`src/rtl/mips_pkg.sv`:
```
// Shared types and constants for the MIPS ID/EX stage: ALU opcodes, forwarding selects
// and the layout of the registered ID/EX fields.
package mips_pkg;

  localparam int MIPS_DATA_W = 32;
  localparam int MIPS_REG_W  = 5;
  localparam int MIPS_OP_W   = 4;

  localparam logic [MIPS_OP_W-1:0] ALU_AND = 4'b0000;
  localparam logic [MIPS_OP_W-1:0] ALU_OR  = 4'b0001;
  localparam logic [MIPS_OP_W-1:0] ALU_ADD = 4'b0010;
  localparam logic [MIPS_OP_W-1:0] ALU_SUB = 4'b0110;
  localparam logic [MIPS_OP_W-1:0] ALU_SLT = 4'b0111;
  localparam logic [MIPS_OP_W-1:0] ALU_NOR = 4'b1100;

  typedef enum logic [1:0] {
    FWD_REG,
    FWD_EXMEM,
    FWD_MEMWB
  } fwd_sel_t;

  typedef struct packed {
    logic                   valid;
    logic                   reg_write;
    logic                   mem_read;
    logic                   mem_write;
    logic                   mem_to_reg;
    logic [MIPS_OP_W-1:0]   alu_op;
    logic [MIPS_REG_W-1:0]  dest;
    logic [MIPS_REG_W-1:0]  rs;
    logic [MIPS_REG_W-1:0]  rt;
    logic [MIPS_DATA_W-1:0] rs_data;
    logic [MIPS_DATA_W-1:0] rt_data;
    logic [MIPS_DATA_W-1:0] imm_ext;
    logic                   alu_src;
  } id_ex_t;

  // Upper half replicates imm[15] only when sign extension is requested.
  function automatic logic [MIPS_DATA_W-1:0] ext_imm(input logic [15:0] imm,
                                                     input logic        sign_ext);
    return {{(MIPS_DATA_W-16){imm[15] & sign_ext}}, imm};
  endfunction

endpackage

```
`src/rtl/forward_unit.sv`:
```
// Combinational RAW forwarding select for the two EX operands; EX/MEM beats MEM/WB, $0 never forwards.
module forward_unit
  import mips_pkg::*;
#(
  parameter int REG_W = MIPS_REG_W
) (
  input  logic [REG_W-1:0] rs,
  input  logic [REG_W-1:0] rt,
  input  logic             exmem_regWrite,
  input  logic [REG_W-1:0] exmem_rd,
  input  logic             memwb_regWrite,
  input  logic [REG_W-1:0] memwb_rd,
  output fwd_sel_t         fwdA,
  output fwd_sel_t         fwdB
);

  logic w_exmem_live;
  logic w_memwb_live;

  assign w_exmem_live = exmem_regWrite && (exmem_rd != '0);
  assign w_memwb_live = memwb_regWrite && (memwb_rd != '0);

  always_comb begin
    fwdA = FWD_REG;
    fwdB = FWD_REG;
    if (w_exmem_live && exmem_rd == rs)      fwdA = FWD_EXMEM;
    else if (w_memwb_live && memwb_rd == rs) fwdA = FWD_MEMWB;
    if (w_exmem_live && exmem_rd == rt)      fwdB = FWD_EXMEM;
    else if (w_memwb_live && memwb_rd == rt) fwdB = FWD_MEMWB;
  end

endmodule

```
`src/rtl/id_ex_stage.sv`:
```
// ID/EX register: one-cycle capture, forwarded ALU operands, load-use bubble insertion.
// Stall freezes every field (bubbles included); flush or an unstalled load-use hazard loads a bubble.
module id_ex_stage
  import mips_pkg::*;
#(
  parameter int DATA_W = MIPS_DATA_W,
  parameter int REG_W  = MIPS_REG_W,
  parameter int OP_W   = MIPS_OP_W
) (
  input  logic              clk,
  input  logic              reset,
  input  logic              stall,
  input  logic              flush,
  input  logic              id_valid,
  input  logic [REG_W-1:0]  id_rs,
  input  logic [REG_W-1:0]  id_rt,
  input  logic [REG_W-1:0]  id_rd,
  input  logic [DATA_W-1:0] id_rs_data,
  input  logic [DATA_W-1:0] id_rt_data,
  input  logic [15:0]       id_imm,
  input  logic              id_signExt,
  input  logic              id_aluSrc,
  input  logic              id_regDst,
  input  logic [OP_W-1:0]   id_aluOp,
  input  logic              id_regWrite,
  input  logic              id_memRead,
  input  logic              id_memWrite,
  input  logic              id_memToReg,
  input  logic              exmem_regWrite,
  input  logic [REG_W-1:0]  exmem_rd,
  input  logic [DATA_W-1:0] exmem_result,
  input  logic              memwb_regWrite,
  input  logic [REG_W-1:0]  memwb_rd,
  input  logic [DATA_W-1:0] memwb_result,
  output logic [OP_W-1:0]   opCode,
  output logic [DATA_W-1:0] A,
  output logic [DATA_W-1:0] B,
  output logic [DATA_W-1:0] ex_storeData,
  output logic [REG_W-1:0]  ex_destReg,
  output logic              ex_regWrite,
  output logic              ex_memRead,
  output logic              ex_memWrite,
  output logic              ex_memToReg,
  output logic              ex_valid,
  output logic              load_use_hazard
);

  id_ex_t      r_ex;
  id_ex_t      w_load;
  fwd_sel_t    w_fwd_a;
  fwd_sel_t    w_fwd_b;
  logic [DATA_W-1:0] w_fwd_rs;
  logic [DATA_W-1:0] w_fwd_rt;

  always_comb begin
    w_load            = '0;
    w_load.valid      = id_valid;
    w_load.reg_write  = id_regWrite;
    w_load.mem_read   = id_memRead;
    w_load.mem_write  = id_memWrite;
    w_load.mem_to_reg = id_memToReg;
    w_load.alu_op     = id_aluOp;
    w_load.dest       = id_regDst ? id_rd : id_rt;
    w_load.rs         = id_rs;
    w_load.rt         = id_rt;
    w_load.rs_data    = id_rs_data;
    w_load.rt_data    = id_rt_data;
    w_load.imm_ext    = ext_imm(id_imm, id_signExt);
    w_load.alu_src    = id_aluSrc;
  end

  // A load in EX whose destination feeds the instruction waiting in ID.
  assign load_use_hazard = r_ex.valid && r_ex.mem_read && (r_ex.dest != '0) && id_valid &&
                           ((r_ex.dest == id_rs) || (r_ex.dest == id_rt));

  // An all-zero record is the bubble: invalid, no side effects, opCode and dest cleared.
  always_ff @(posedge clk) begin
    if (reset)                r_ex <= '0;
    else if (flush)           r_ex <= '0;
    else if (!stall)          r_ex <= load_use_hazard ? '0 : w_load;
  end

  forward_unit #(.REG_W(REG_W)) u_forward_unit (
    .rs             (r_ex.rs),
    .rt             (r_ex.rt),
    .exmem_regWrite (exmem_regWrite),
    .exmem_rd       (exmem_rd),
    .memwb_regWrite (memwb_regWrite),
    .memwb_rd       (memwb_rd),
    .fwdA           (w_fwd_a),
    .fwdB           (w_fwd_b)
  );

  always_comb begin
    case (w_fwd_a)
      FWD_EXMEM: w_fwd_rs = exmem_result;
      FWD_MEMWB: w_fwd_rs = memwb_result;
      default:   w_fwd_rs = r_ex.rs_data;
    endcase
    case (w_fwd_b)
      FWD_EXMEM: w_fwd_rt = exmem_result;
      FWD_MEMWB: w_fwd_rt = memwb_result;
      default:   w_fwd_rt = r_ex.rt_data;
    endcase
  end

  assign opCode       = r_ex.alu_op;
  assign A            = w_fwd_rs;
  assign B            = r_ex.alu_src ? r_ex.imm_ext : w_fwd_rt;
  assign ex_storeData = w_fwd_rt;
  assign ex_destReg   = r_ex.dest;
  assign ex_regWrite  = r_ex.reg_write;
  assign ex_memRead   = r_ex.mem_read;
  assign ex_memWrite  = r_ex.mem_write;
  assign ex_memToReg  = r_ex.mem_to_reg;
  assign ex_valid     = r_ex.valid;

endmodule

```
`config.mk`:
```
export PLATFORM = asap7
export DESIGN_NAME = id_ex_stage
export DESIGN_NICKNAME = d
export VERILOG_FILES = /design/src/rtl/mips_pkg.sv /design/src/rtl/forward_unit.sv /design/src/rtl/id_ex_stage.sv
export SDC_FILE = /design/constraint.sdc
export NUM_CORES = 1
export LEC_CHECK = 0
export BUFFER_PORTS_ARGS = -buffer_cell BUFx4_ASAP7_75t_R
export CORE_ASPECT_RATIO = 0.7
export CORE_UTILIZATION = 30
export CORNER = WC
export DETAILED_ROUTE_END_ITERATION = 12
export HOLD_SLACK_MARGIN = 15.0
export PLACE_DENSITY = 0.62
export SLEW_MARGIN = 10
export SYNTH_ARGS = -nofsm -noshare
export SYNTH_HDL_FRONTEND = slang
export SYNTH_SLANG_ARGS = --single-unit
```
`constraint.sdc`:
```
# times in ps, capacitances in fF
create_clock -name clk -period 940 [get_ports clk]
set_input_delay 141 -clock clk [delete_from_list [all_inputs] [get_ports clk]]
set_output_delay 141 -clock clk [all_outputs]
set_load 10 [all_outputs]
```
==> results of run 1 <==
-- logic make-up (layout without fill, tap and decap cells) --
kind of cell / after synthesis / count (layout) / share of synthesized area [%]
buffers and inverters: 332 / 470 / 20.9
AO/OA/AOI/OAI: 316 / 316 / 34.5
AND/OR/NAND/NOR: 117 / 117 / 10.1
flip-flops: 106 / 106 / 29.4
XOR/XNOR: 33 / 33 / 5.05
-- through the flow --
step	utilization [%]	instance area [sq um]
global route	37.0	127
finish	37.0	127
detailed placement	36.2	124
global placement	36.2	124
floorplan	-	105
CTS	37.0	127
-- cells in the mapped netlist (2+ instances only) --
| master | n | share of area, % |
|---|---|---|
| AND2x2 | 12 | 1.0 |
| INVx1 | 139 | 5.8 |
| DFFHQNx1 | 106 | 29 |
| OR5x1 | 6 | 0.67 |
| OA211x2 | 15 | 1.7 |
| OAI22x1 | 15 | 2.1 |
| AO32x1 | 106 | 12 |
| AO21x1 | 67 | 5.6 |
| XNOR2x2 | 22 | 3.4 |
| NOR2x1 | 4 | 0.33 |
| OA31x2 | 16 | 3.3 |
| OR3x1 | 67 | 5.6 |
| OA21x2 | 48 | 4.7 |
| XOR2x2 | 10 | 1.5 |
| AOI21x1 | 48 | 5.3 |
| BUFx12f | 5 | 1.2 |
| BUFx5 | 5 | 0.55 |
| AND5x1 | 2 | 0.22 |
| BUFx2 | 138 | 9.6 |
| BUFx3 | 45 | 3.7 |
| AND3x1 | 19 | 1.6 |
| OR4x1 | 2 | 0.19 |
-- per-layer routing --
| layer | global-route usage [%] | wire length [um] |
|---|---|---|
| M7 | 0 | 0 |
| M4 | 5.45 | 479 |
| M5 | 3.64 | 219 |
| M2 | 21.5 | 1360 |
| M6 | 0 | 0 |
| M3 | 16.3 | 1390 |
-- worst paths after layout --
| path | end | cells after the start | from |
|---|---|---|---|
| min reg2reg | r_ex[31]$_SDFFE_PP0N_ | 2 | r_ex[31]$_SDFFE_PP0N_ |
| min | r_ex[36]$_SDFFE_PP0N_ | 2 | id_rt_data[3] |
| max | B[30] | 8 | memwb_rd[4] |
| max reg2reg | r_ex[61]$_SDFFE_PP0N_ | 6 | ex_destReg[2]$_SDFFE_PP0N_ |
-- power breakdown --
| group | switching [mW] | internal [mW] | total, mW |
|---|---|---|---|
| clock network | 0.0405 | 0.0383 | 0.0788 |
| logic | 0.0463 | 0.0374 | 0.0853 |
| registers | 0.00261 | 0.109 | 0.112 |
| total | 0.0894 | 0.185 | 0.276 |
-- state kept, by name, indices dropped and copies added, names as in the netlist --
name / cells
ex_memWrite: 1
ex_memToReg: 1
r_ex: 92
ex_memRead: 1
opCode: 4
ex_destReg: 5
ex_valid: 1
ex_regWrite: 1
-- area by class of cell --
class                   instances  area (sq um)  share of cell area, %
clock inverters                 5         0.525                  0.413
multi-input cells             466          52.2                   41.1
clock buffers                  11          2.13                   1.68
flip-flops and latches        106          30.9                   24.3
inverters                     139          6.08                   4.79
well taps                     114          3.32                   2.62
repair buffers                315          31.8                   25.1
==> flow_summary.json, run 1 <==
{
  "ctsResizeCount": 0,
  "holdWs_ps": 96.6,
  "cts_tree": "built",
  "ant_nets": 0,
  "tns_ps": 0,
  "numCtsBuffers": 9,
  "grt_max_degree": 73,
  "io_pins": 298,
  "skew_ps": 6.35,
  "htree_num_levels": 3,
  "path_max_fanout": 22,
  "place_inst": 1140,
  "total_power_uw": 276,
  "grt_overflow": 0,
  "timing.fmax_ghz": 1.29,
  "cp_cell_sequence": "BUFx4 -> OR5x1 -> NAND3x1 -> BUFx3 -> OA21x2 -> OA31x2 -> AO21x1 -> BUFx4",
  "synth_area_sq_um": 105,
  "hold_viol": 0,
  "peakVddDrop_v": 0.000791,
  "crit_required_ps": 799,
  "hold_class": "in2reg",
  "startpoint_type": "input port",
  "postSynthCellCount": 904,
  "crit_arrival_ps": 637,
  "drc": 0,
  "cp_top_family": "buffers and inverters",
  "synthArstFlopShare_pct": 0,
  "clock_sinks": 106,
  "viasPerCell": 7.73,
  "cts_setup_buffers": 0,
  "synthFlopType": "DFFHQNx1",
  "final.setup.worst_slack_ps": 162,
  "wl_mm": 3.45,
  "grtUsageTotal_pct": 9.46,
  "slowest_delay_ps": 90,
  "ff2ff_setup_slack_ps": 372,
  "area_delta_synth_final_pct": 20.9,
  "drt_iter0_markers": 187,
  "vias": 8933,
  "place_ws_ps": 163,
  "critPathMostFrequentCell": "BUFx4",
  "numPortBuffers": 297,
  "crit_slowest_cell": "OR5x1",
  "synth_cell_types": 29,
  "layout.nets": 1224,
  "diodes": 0,
  "synth-seq-cells": 106,
  "clk_latency_ps": 83,
  "synth_warnings": 1,
  "powerDensity_nw_per_um2": 2170,
  "grt_pass1_vias": 8322,
  "final_cell_mix": "BUFx4, INVx1, AO32x1",
  "worst-path-buf-inv": 3,
  "rows": 57,
  "gp_congestion": 0.564,
  "hold_buffers": 0,
  "drive_above_1_share_pct": 43.9,
  "die_h_um": 17.7,
  "crit_path_end_kind": "primary output",
  "clk_pin_slew_ps": 33,
  "dr.pass1.iters": 4,
  "mostFrequentLayoutCell": "BUFx4",
  "fin_cells": 1156,
  "leakagePower_nw": 1860,
  "die-area_sq_um": 430,
  "ys_seq_area_share_pct": 29.4,
  "wire_per_inst_um": 2.98,
  "core_area_sq_um": 343,
  "tightest_slew_ps": 251,
  "syn_nets": 1091,
  "setup_violations": 0,
  "die_w_um": 24.4,
  "fillCellCount": 1670,
  "status": "finished clean",
  "critPathKind": "in2out",
  "period_share_pct": 82.7,
  "start_util_pct": 30.6,
  "cts_max_path_buffers": 2,
  "root_buffer": "BUFx8",
  "max_slew_margin_pct": 21.7,
  "syn_area_per_cell_sq_um": 0.116,
  "finalMaxSlewViolations": 0,
  "drv_cap": 0,
  "rsz0062_at_grt": "no",
  "period_needed_ps": 778,
  "post-dp-hpwl_mm": 2.59,
  "grt_pass1_wl_mm": 4.92
}
Power figures use the tool's default switching activity.
==> run 2: changes to the inputs <==
==> constraint.sdc (replaced) <==
# times in ps, capacitances in fF
create_clock -name clk -period 770 [get_ports clk]
set_input_delay 115.5 -clock clk [delete_from_list [all_inputs] [get_ports clk]]
set_output_delay 115.5 -clock clk [all_outputs]
set_load 10 [all_outputs]
==> run 2 against run 1 <==
Effect of this change:
- global-route usage is essentially flat
- combinational power increased by 22%
- clock power grew 19%
==> flow_summary.json, run 2 (synthesis gave the netlist of run 1 again) <==
{
  "status": "finished clean",
  "drv_cap": 0,
  "worstHoldStart": "id_imm[11]",
  "grt_max_degree": 81,
  "leakagePower_nw": 1870,
  "drt_iter0_markers": 243,
  "max_slew_margin_pct": 27.5,
  "crit_slowest_cell": "DFFHQNx1",
  "period_share_pct": 94.8,
  "root_buffer": "BUFx8",
  "cts_setup_buffers": 0,
  "fin_cells": 1158,
  "ant_nets": 0,
  "holdPathStages": 2,
  "rsz0062_at_grt": "no",
  "grtUsageTotal_pct": 9.41,
  "drive_above_1_share_pct": 44.0,
  "die-area_sq_um": 430,
  "wl_m2_mm": 1.33,
  "tightest_slew_ps": 232,
  "ff2ff_setup_slack_ps": 217,
  "final_cell_area_sq_um": 127,
  "clk_latency_ps": 81,
  "hold_buffers": 0,
  "dr.pass1.iters": 4,
  "placed_cell_area_sq_um": 125,
  "setup_violations": 0,
  "skew_ps": 5.46,
  "worstReg2RegEnd": "r_ex[38]$_SDFFE_PP0N_",
  "timing.fmax_ghz": 1.37,
  "cts_max_path_buffers": 2,
  "holdWs_ps": 72.6,
  "drc": 0,
  "grt_overflow": 0,
  "clk_pin_slew_ps": 32,
  "period_needed_ps": 730,
  "diodes": 0,
  "min_to": "r_ex[12]$_SDFFE_PP0N_",
  "start_util_pct": 30.6,
  "die_h_um": 17.7,
  "critPathKind": "reg2out",
  "fillCellCount": 1720,
  "area_delta_synth_final_pct": 21.1,
  "largest_register_ffs": 92,
  "wl_mm": 3.46,
  "tns_ps": 0,
  "grt_pass1_wl_mm": 4.90,
  "place_inst": 1142,
  "mostFrequentLayoutCell": "BUFx4",
  "finalMaxSlewViolations": 0,
  "largest_register": "r_ex",
  "post-dp-hpwl_mm": 2.61,
  "grt_pass1_vias": 8250,
  "viasPerCell": 7.85,
  "layout.nets": 1226,
  "cp_cell_sequence": "XNOR2x2 -> OR5x1 -> NOR2x1 -> BUFx6f -> OA31x2 -> AO21x1 -> BUFx4",
  "hold_viol": 0,
  "gp_congestion": 0.560,
  "clock_sinks": 106,
  "startpoint_type": "flop",
  "io_pins": 298,
  "die_w_um": 24.4,
  "cts_tree": "built",
  "crit_required_ps": 655,
  "rows": 57,
  "crit_path_end_kind": "primary output",
  "peakVddDrop_v": 0.000992,
  "ctsResizeCount": 0,
  "powerDensity_nw_per_um2": 2630,
  "vias": 9085,
  "r2r_cells": 6,
  "wl_m4_um": 496,
  "htree_num_levels": 3,
  "crit_arrival_ps": 614,
  "final_cell_mix": "BUFx4, INVx1, AO32x1",
  "slowest_delay_ps": 107,
  "hold_class": "in2reg",
  "numPortBuffers": 297,
  "wl_m3_mm": 1.37,
  "numCtsBuffers": 9,
  "r2r_start": "ex_destReg[4]$_SDFFE_PP0N_",
  "core_area_sq_um": 343,
  "wire_per_inst_um": 2.98,
  "path_max_fanout": 47
}
[run 2: cell count changes in the layout (fill, tap and decap cells not counted), moves of 2 or more]
cell and delta:
BUFx2 +3, BUFx5 -2, BUFx6f +4, INVx3 +2, INVx6 -3
[run 2: worst max path at each step]
| stage | endpoint | depth (start not counted) | from | slack (ps) |
|---|---|---|---|---|
| floorplan | B[28] | 7 | exmem_rd[2] | 124 |
| global placement | B[30] | 8 | exmem_rd[3] | 73 |
| detailed placement | B[19] | 8 | exmem_rd[3] | 72 |
| CTS | B[30] | 7 | r_ex[100]$_SDFFE_PP0N_ | 38 |
| global route | B[19] | 7 | r_ex[100]$_SDFFE_PP0N_ | 18 |
| finish | B[21] | 7 | r_ex[100]$_SDFFE_PP0N_ | 40 |
[run 2: through the flow]
stage	utilization, %	power [mW]	setup WS (ps)
global route	37.1	0.343	18.3
global placement	36.3	0.246	72.6
finish	37.1	0.334	40.3
floorplan	-	0.213	124
CTS	37.1	0.337	37.6
detailed placement	36.3	0.246	71.5
[run 2: layout make-up]
cell class                 count  area [sq um]  area share [%]
inverter                     139          6.08            4.78
timing repair buffer         317          32.2            25.3
multi-input combinational    466          52.2            41.0
sequential                   106          30.9            24.3
clock buffer                  13          2.36            1.86
clock inverter                 3         0.219           0.172
tap                          114          3.32            2.61
[run 2: critical path: cells and delay by family, from the launching register on]
kind | cells | cell delay, ps
buffers and inverters | 2 | 124
flip-flops | 1 | 107
XOR/XNOR | 1 | 68
AO/OA/AOI/OAI | 2 | 104
AND/OR/NAND/NOR | 2 | 117
[run 2: report_power, final]
part | leakage [nW] | total [mW] | switching, mW | internal [mW]
clock network | 48.9 | 0.0936 | 0.0447 | 0.0488
logic | 1540 | 0.104 | 0.0567 | 0.0459
registers | 278 | 0.137 | 0.00316 | 0.133
[run 2: routing by layer]
layer  vias up  part of all wire [%]  global-route usage (%)
M7           -                     0                       0
M6           0                     0                       0
M5           0                   7.4                    4.15
M4         169                    14                    5.41
M3         748                    40                    15.9
M2        4825                    39                    21.3
M1        3343                     -                       -
==> run 3: changes to the inputs <==
--- a/config.mk
+++ b/config.mk
@@ -11,8 +11,10 @@
 export CORNER = WC
 export DETAILED_ROUTE_END_ITERATION = 12
 export HOLD_SLACK_MARGIN = 15.0
-export PLACE_DENSITY = 0.62
+export PLACE_DENSITY = 0.63
 export SLEW_MARGIN = 10
 export SYNTH_ARGS = -nofsm -noshare
 export SYNTH_HDL_FRONTEND = slang
+export SYNTH_HIERARCHICAL = 1
+export SYNTH_MINIMUM_KEEP_SIZE = 0
 export SYNTH_SLANG_ARGS = --single-unit
==> run 3 against run 2 <==
Effect of this change:
- the run now ends with negative setup slack unresolved
- maximum frequency shrank 7.3%
- die area shrank 10%
- worst setup slack worse by 57 ps
- cell count fell by 11%
- sequential cell count unchanged
- first-iteration DRC count is 25% higher
- sequential power is essentially flat
- clock power is 20% lower
- global-route usage decreased by 0.42 points
- register-to-register slack improved by 50 ps
- critical endpoint is now B[22]
==> flow_summary.json, run 3 <==
{
  "tns_ps": -393,
  "final.setup.worst_slack_ps": -16.9,
  "synth_most_common_cell": "BUFx2",
  "synth-seq-cells": 106,
  "die-area_sq_um": 387,
  "diodes": 0,
  "combPwrFrac_pct": 30.9,
  "holdWs_ps": 55.0,
  "wl_m4_um": 443,
  "p_sw_share_pct": 30.2,
  "cp_cell_sequence": "INVx2 -> XNOR2x1 -> AND4x1 -> AND4x2 -> NOR3x2 -> XOR2x2 -> BUFx6f -> BUFx6f -> NOR2x1 -> AO221x1 -> AO21x1 -> BUFx6f",
  "setup_violations": 33,
  "p_int_uw": 211,
  "grt_overflow": 0,
  "cts_max_path_buffers": 2,
  "total_power_uw": 305,
  "switching_power_uw": 92.3,
  "worstHoldStart": "id_rt_data[22]",
  "failed_checks": "negative setup slack",
  "io_pins": 298,
  "die_h_um": 16.8,
  "period_share_pct": 102,
  "synth.top_cells.by_area": "DFFHQNx1, BUFx2, AO32x1",
  "die_w_um": 23.1,
  "syn_area_per_cell_sq_um": 0.120,
  "drc": 0,
  "synth_cell_types": 25,
  "grt_pass1_vias": 7090,
  "grtUsageTotal_pct": 8.99,
  "start_util_pct": 30.4,
  "synthFlopType": "DFFHQNx1",
  "drt_iter0_markers": 304,
  "critPathKind": "reg2out",
  "clk_pin_slew_ps": 46,
  "final_cell_area_sq_um": 120,
  "root_buffer": "BUFx4",
  "rows": 54,
  "powerDensity_nw_per_um2": 2540,
  "worst-path-buf-inv": 4,
  "finalMaxSlewViolations": 0,
  "final_cell_mix": "BUFx4, DFFHQNx1, AO32x1",
  "slowest_delay_ps": 87,
  "dr.pass1.iters": 4,
  "wl_m2_mm": 1.14,
  "drive_above_1_share_pct": 46.1,
  "hold_buffers": 0,
  "cp_top_family": "simple AND/OR/NAND/NOR gates",
  "core_area_sq_um": 307,
  "clk_latency_ps": 99,
  "wl_m3_mm": 1.21,
  "tightest_slew_ps": 266,
  "ys_top_cells_by_count": "BUFx2, INVx1, DFFHQNx1",
  "grt_max_degree": 57,
  "seqPwrFrac_pct": 44.4,
  "leakagePower_nw": 1920,
  "layout.nets": 1102,
  "grt_pass1_wl_mm": 4.24,
  "wire_per_inst_um": 2.95,
  "drv_cap": 0,
  "synth.top_cell.area_share_pct": 33.1,
  "postSynthCellCount": 779,
  "synth_area_sq_um": 93.5,
  "viasPerCell": 7.54,
  "status": "finished, violations left",
  "place_ws_ps": 19.7,
  "place_inst": 995,
  "hold_class": "in2reg",
  "crit_slowest_cell": "DFFHQNx1",
  "mostFrequentLayoutCell": "BUFx4",
  "post-dp-hpwl_mm": 2.23,
  "vias": 7734,
  "p_clk_share_pct": 24.7,
  "crit_path_end_kind": "primary output",
  "timing.fmax_ghz": 1.27,
  "crit_required_ps": 655,
  "peakVddDrop_v": 0.00138,
  "fin_util_pct": 39.1,
  "netlist.top_cell.by_area": "DFFHQNx1",
  "largest_register_ffs": 92,
  "rsz0062_at_grt": "yes",
  "area_delta_synth_final_pct": 28.5,
  "ant_nets": 0,
  "ys_seq_area_share_pct": 33.1,
  "clock_sinks": 106,
  "gp_congestion": 0.569,
  "wl_mm": 3.03,
  "critPathMostFrequentCell": "BUFx6f",
  "syn_nets": 966,
  "fin_cells": 1026,
  "skew_ps": 6.29,
  "path_max_fanout": 6,
  "synth_warnings": 33,
  "numCtsBuffers": 9,
  "placed_cell_area_sq_um": 112,
  "max_slew_margin_pct": 16.8,
  "startpoint": "r_ex[101]$_SDFFE_PP0N_",
  "synthArstFlopShare_pct": 0,
  "hold_viol": 0,
  "cts_tree": "built",
  "htree_num_levels": 3,
  "crit_arrival_ps": 671,
  "largest_register": "r_ex",
  "startpoint_type": "flop",
  "period_needed_ps": 787,
  "numPortBuffers": 297,
  "r2r_start": "ex_destReg[0]$_SDFFE_PP0N_",
  "fillCellCount": 1502
}
-- run 3: cell type report --
class | instances | area [sq um] | share of cell area, %
clock buffer | 13 | 1.71 | 1.42
clock inverter | 1 | 0.0729 | 0.0607
inverter | 112 | 5.03 | 4.19
multi-input combinational | 355 | 42.2 | 35.1
sequential | 106 | 30.9 | 25.7
tap | 108 | 3.15 | 2.62
timing repair buffer | 331 | 37.1 | 30.9
-- run 3: kinds of logic (layout without fill, tap and decap cells) --
family	after synthesis	count (layout)	share of synthesized area, %
buf+inv	318	457	22.7
compound gates	209	209	27.1
xor+xnor	32	32	5.63
flops	106	106	33.1
simple gates	114	114	11.4
-- run 3: power by group through the flow --
stage | Combinational [mW] | Clock, mW | Sequential (mW)
after global routing | 0.0971 | 0.0809 | 0.136
after global placement | 0.0885 | 0 | 0.141
after detailed placement | 0.0886 | 0 | 0.141
after floorplan | 0.0584 | 0 | 0.141
final | 0.0944 | 0.0753 | 0.136
after CTS | 0.0918 | 0.0775 | 0.135
-- run 3: per-layer routing --
metal	track usage, %	share of wire (%)	vias up
M3	15.2	40	662
M6	0	0	0
M2	19.4	38	4012
M1	-	-	2864
M4	5.93	15	196
M5	4.22	7.7	0
M7	0	0	-
-- run 3: what timing repair did --
| action | in CTS | in global routing |
|---|---|---|
| setup buffers | 5 | 5 |
| gates resized for setup | 75 | 88 |
| gates cloned | 4 | 3 |
| pin swaps | 3 | 4 |
| setup endpoints to repair | 96 | 92 |
-- run 3: final timing paths --
path                                  to  slack [ps]  cells after the start
setup / recovery                   B[22]         -17                     12
setup reg to reg   r_ex[31]$_SDFFE_PP0N_         267                      5
hold reg to reg   opCode[1]$_SDFFE_PP0N_          94                      2
hold / removal     r_ex[55]$_SDFFE_PP0N_          55                      2
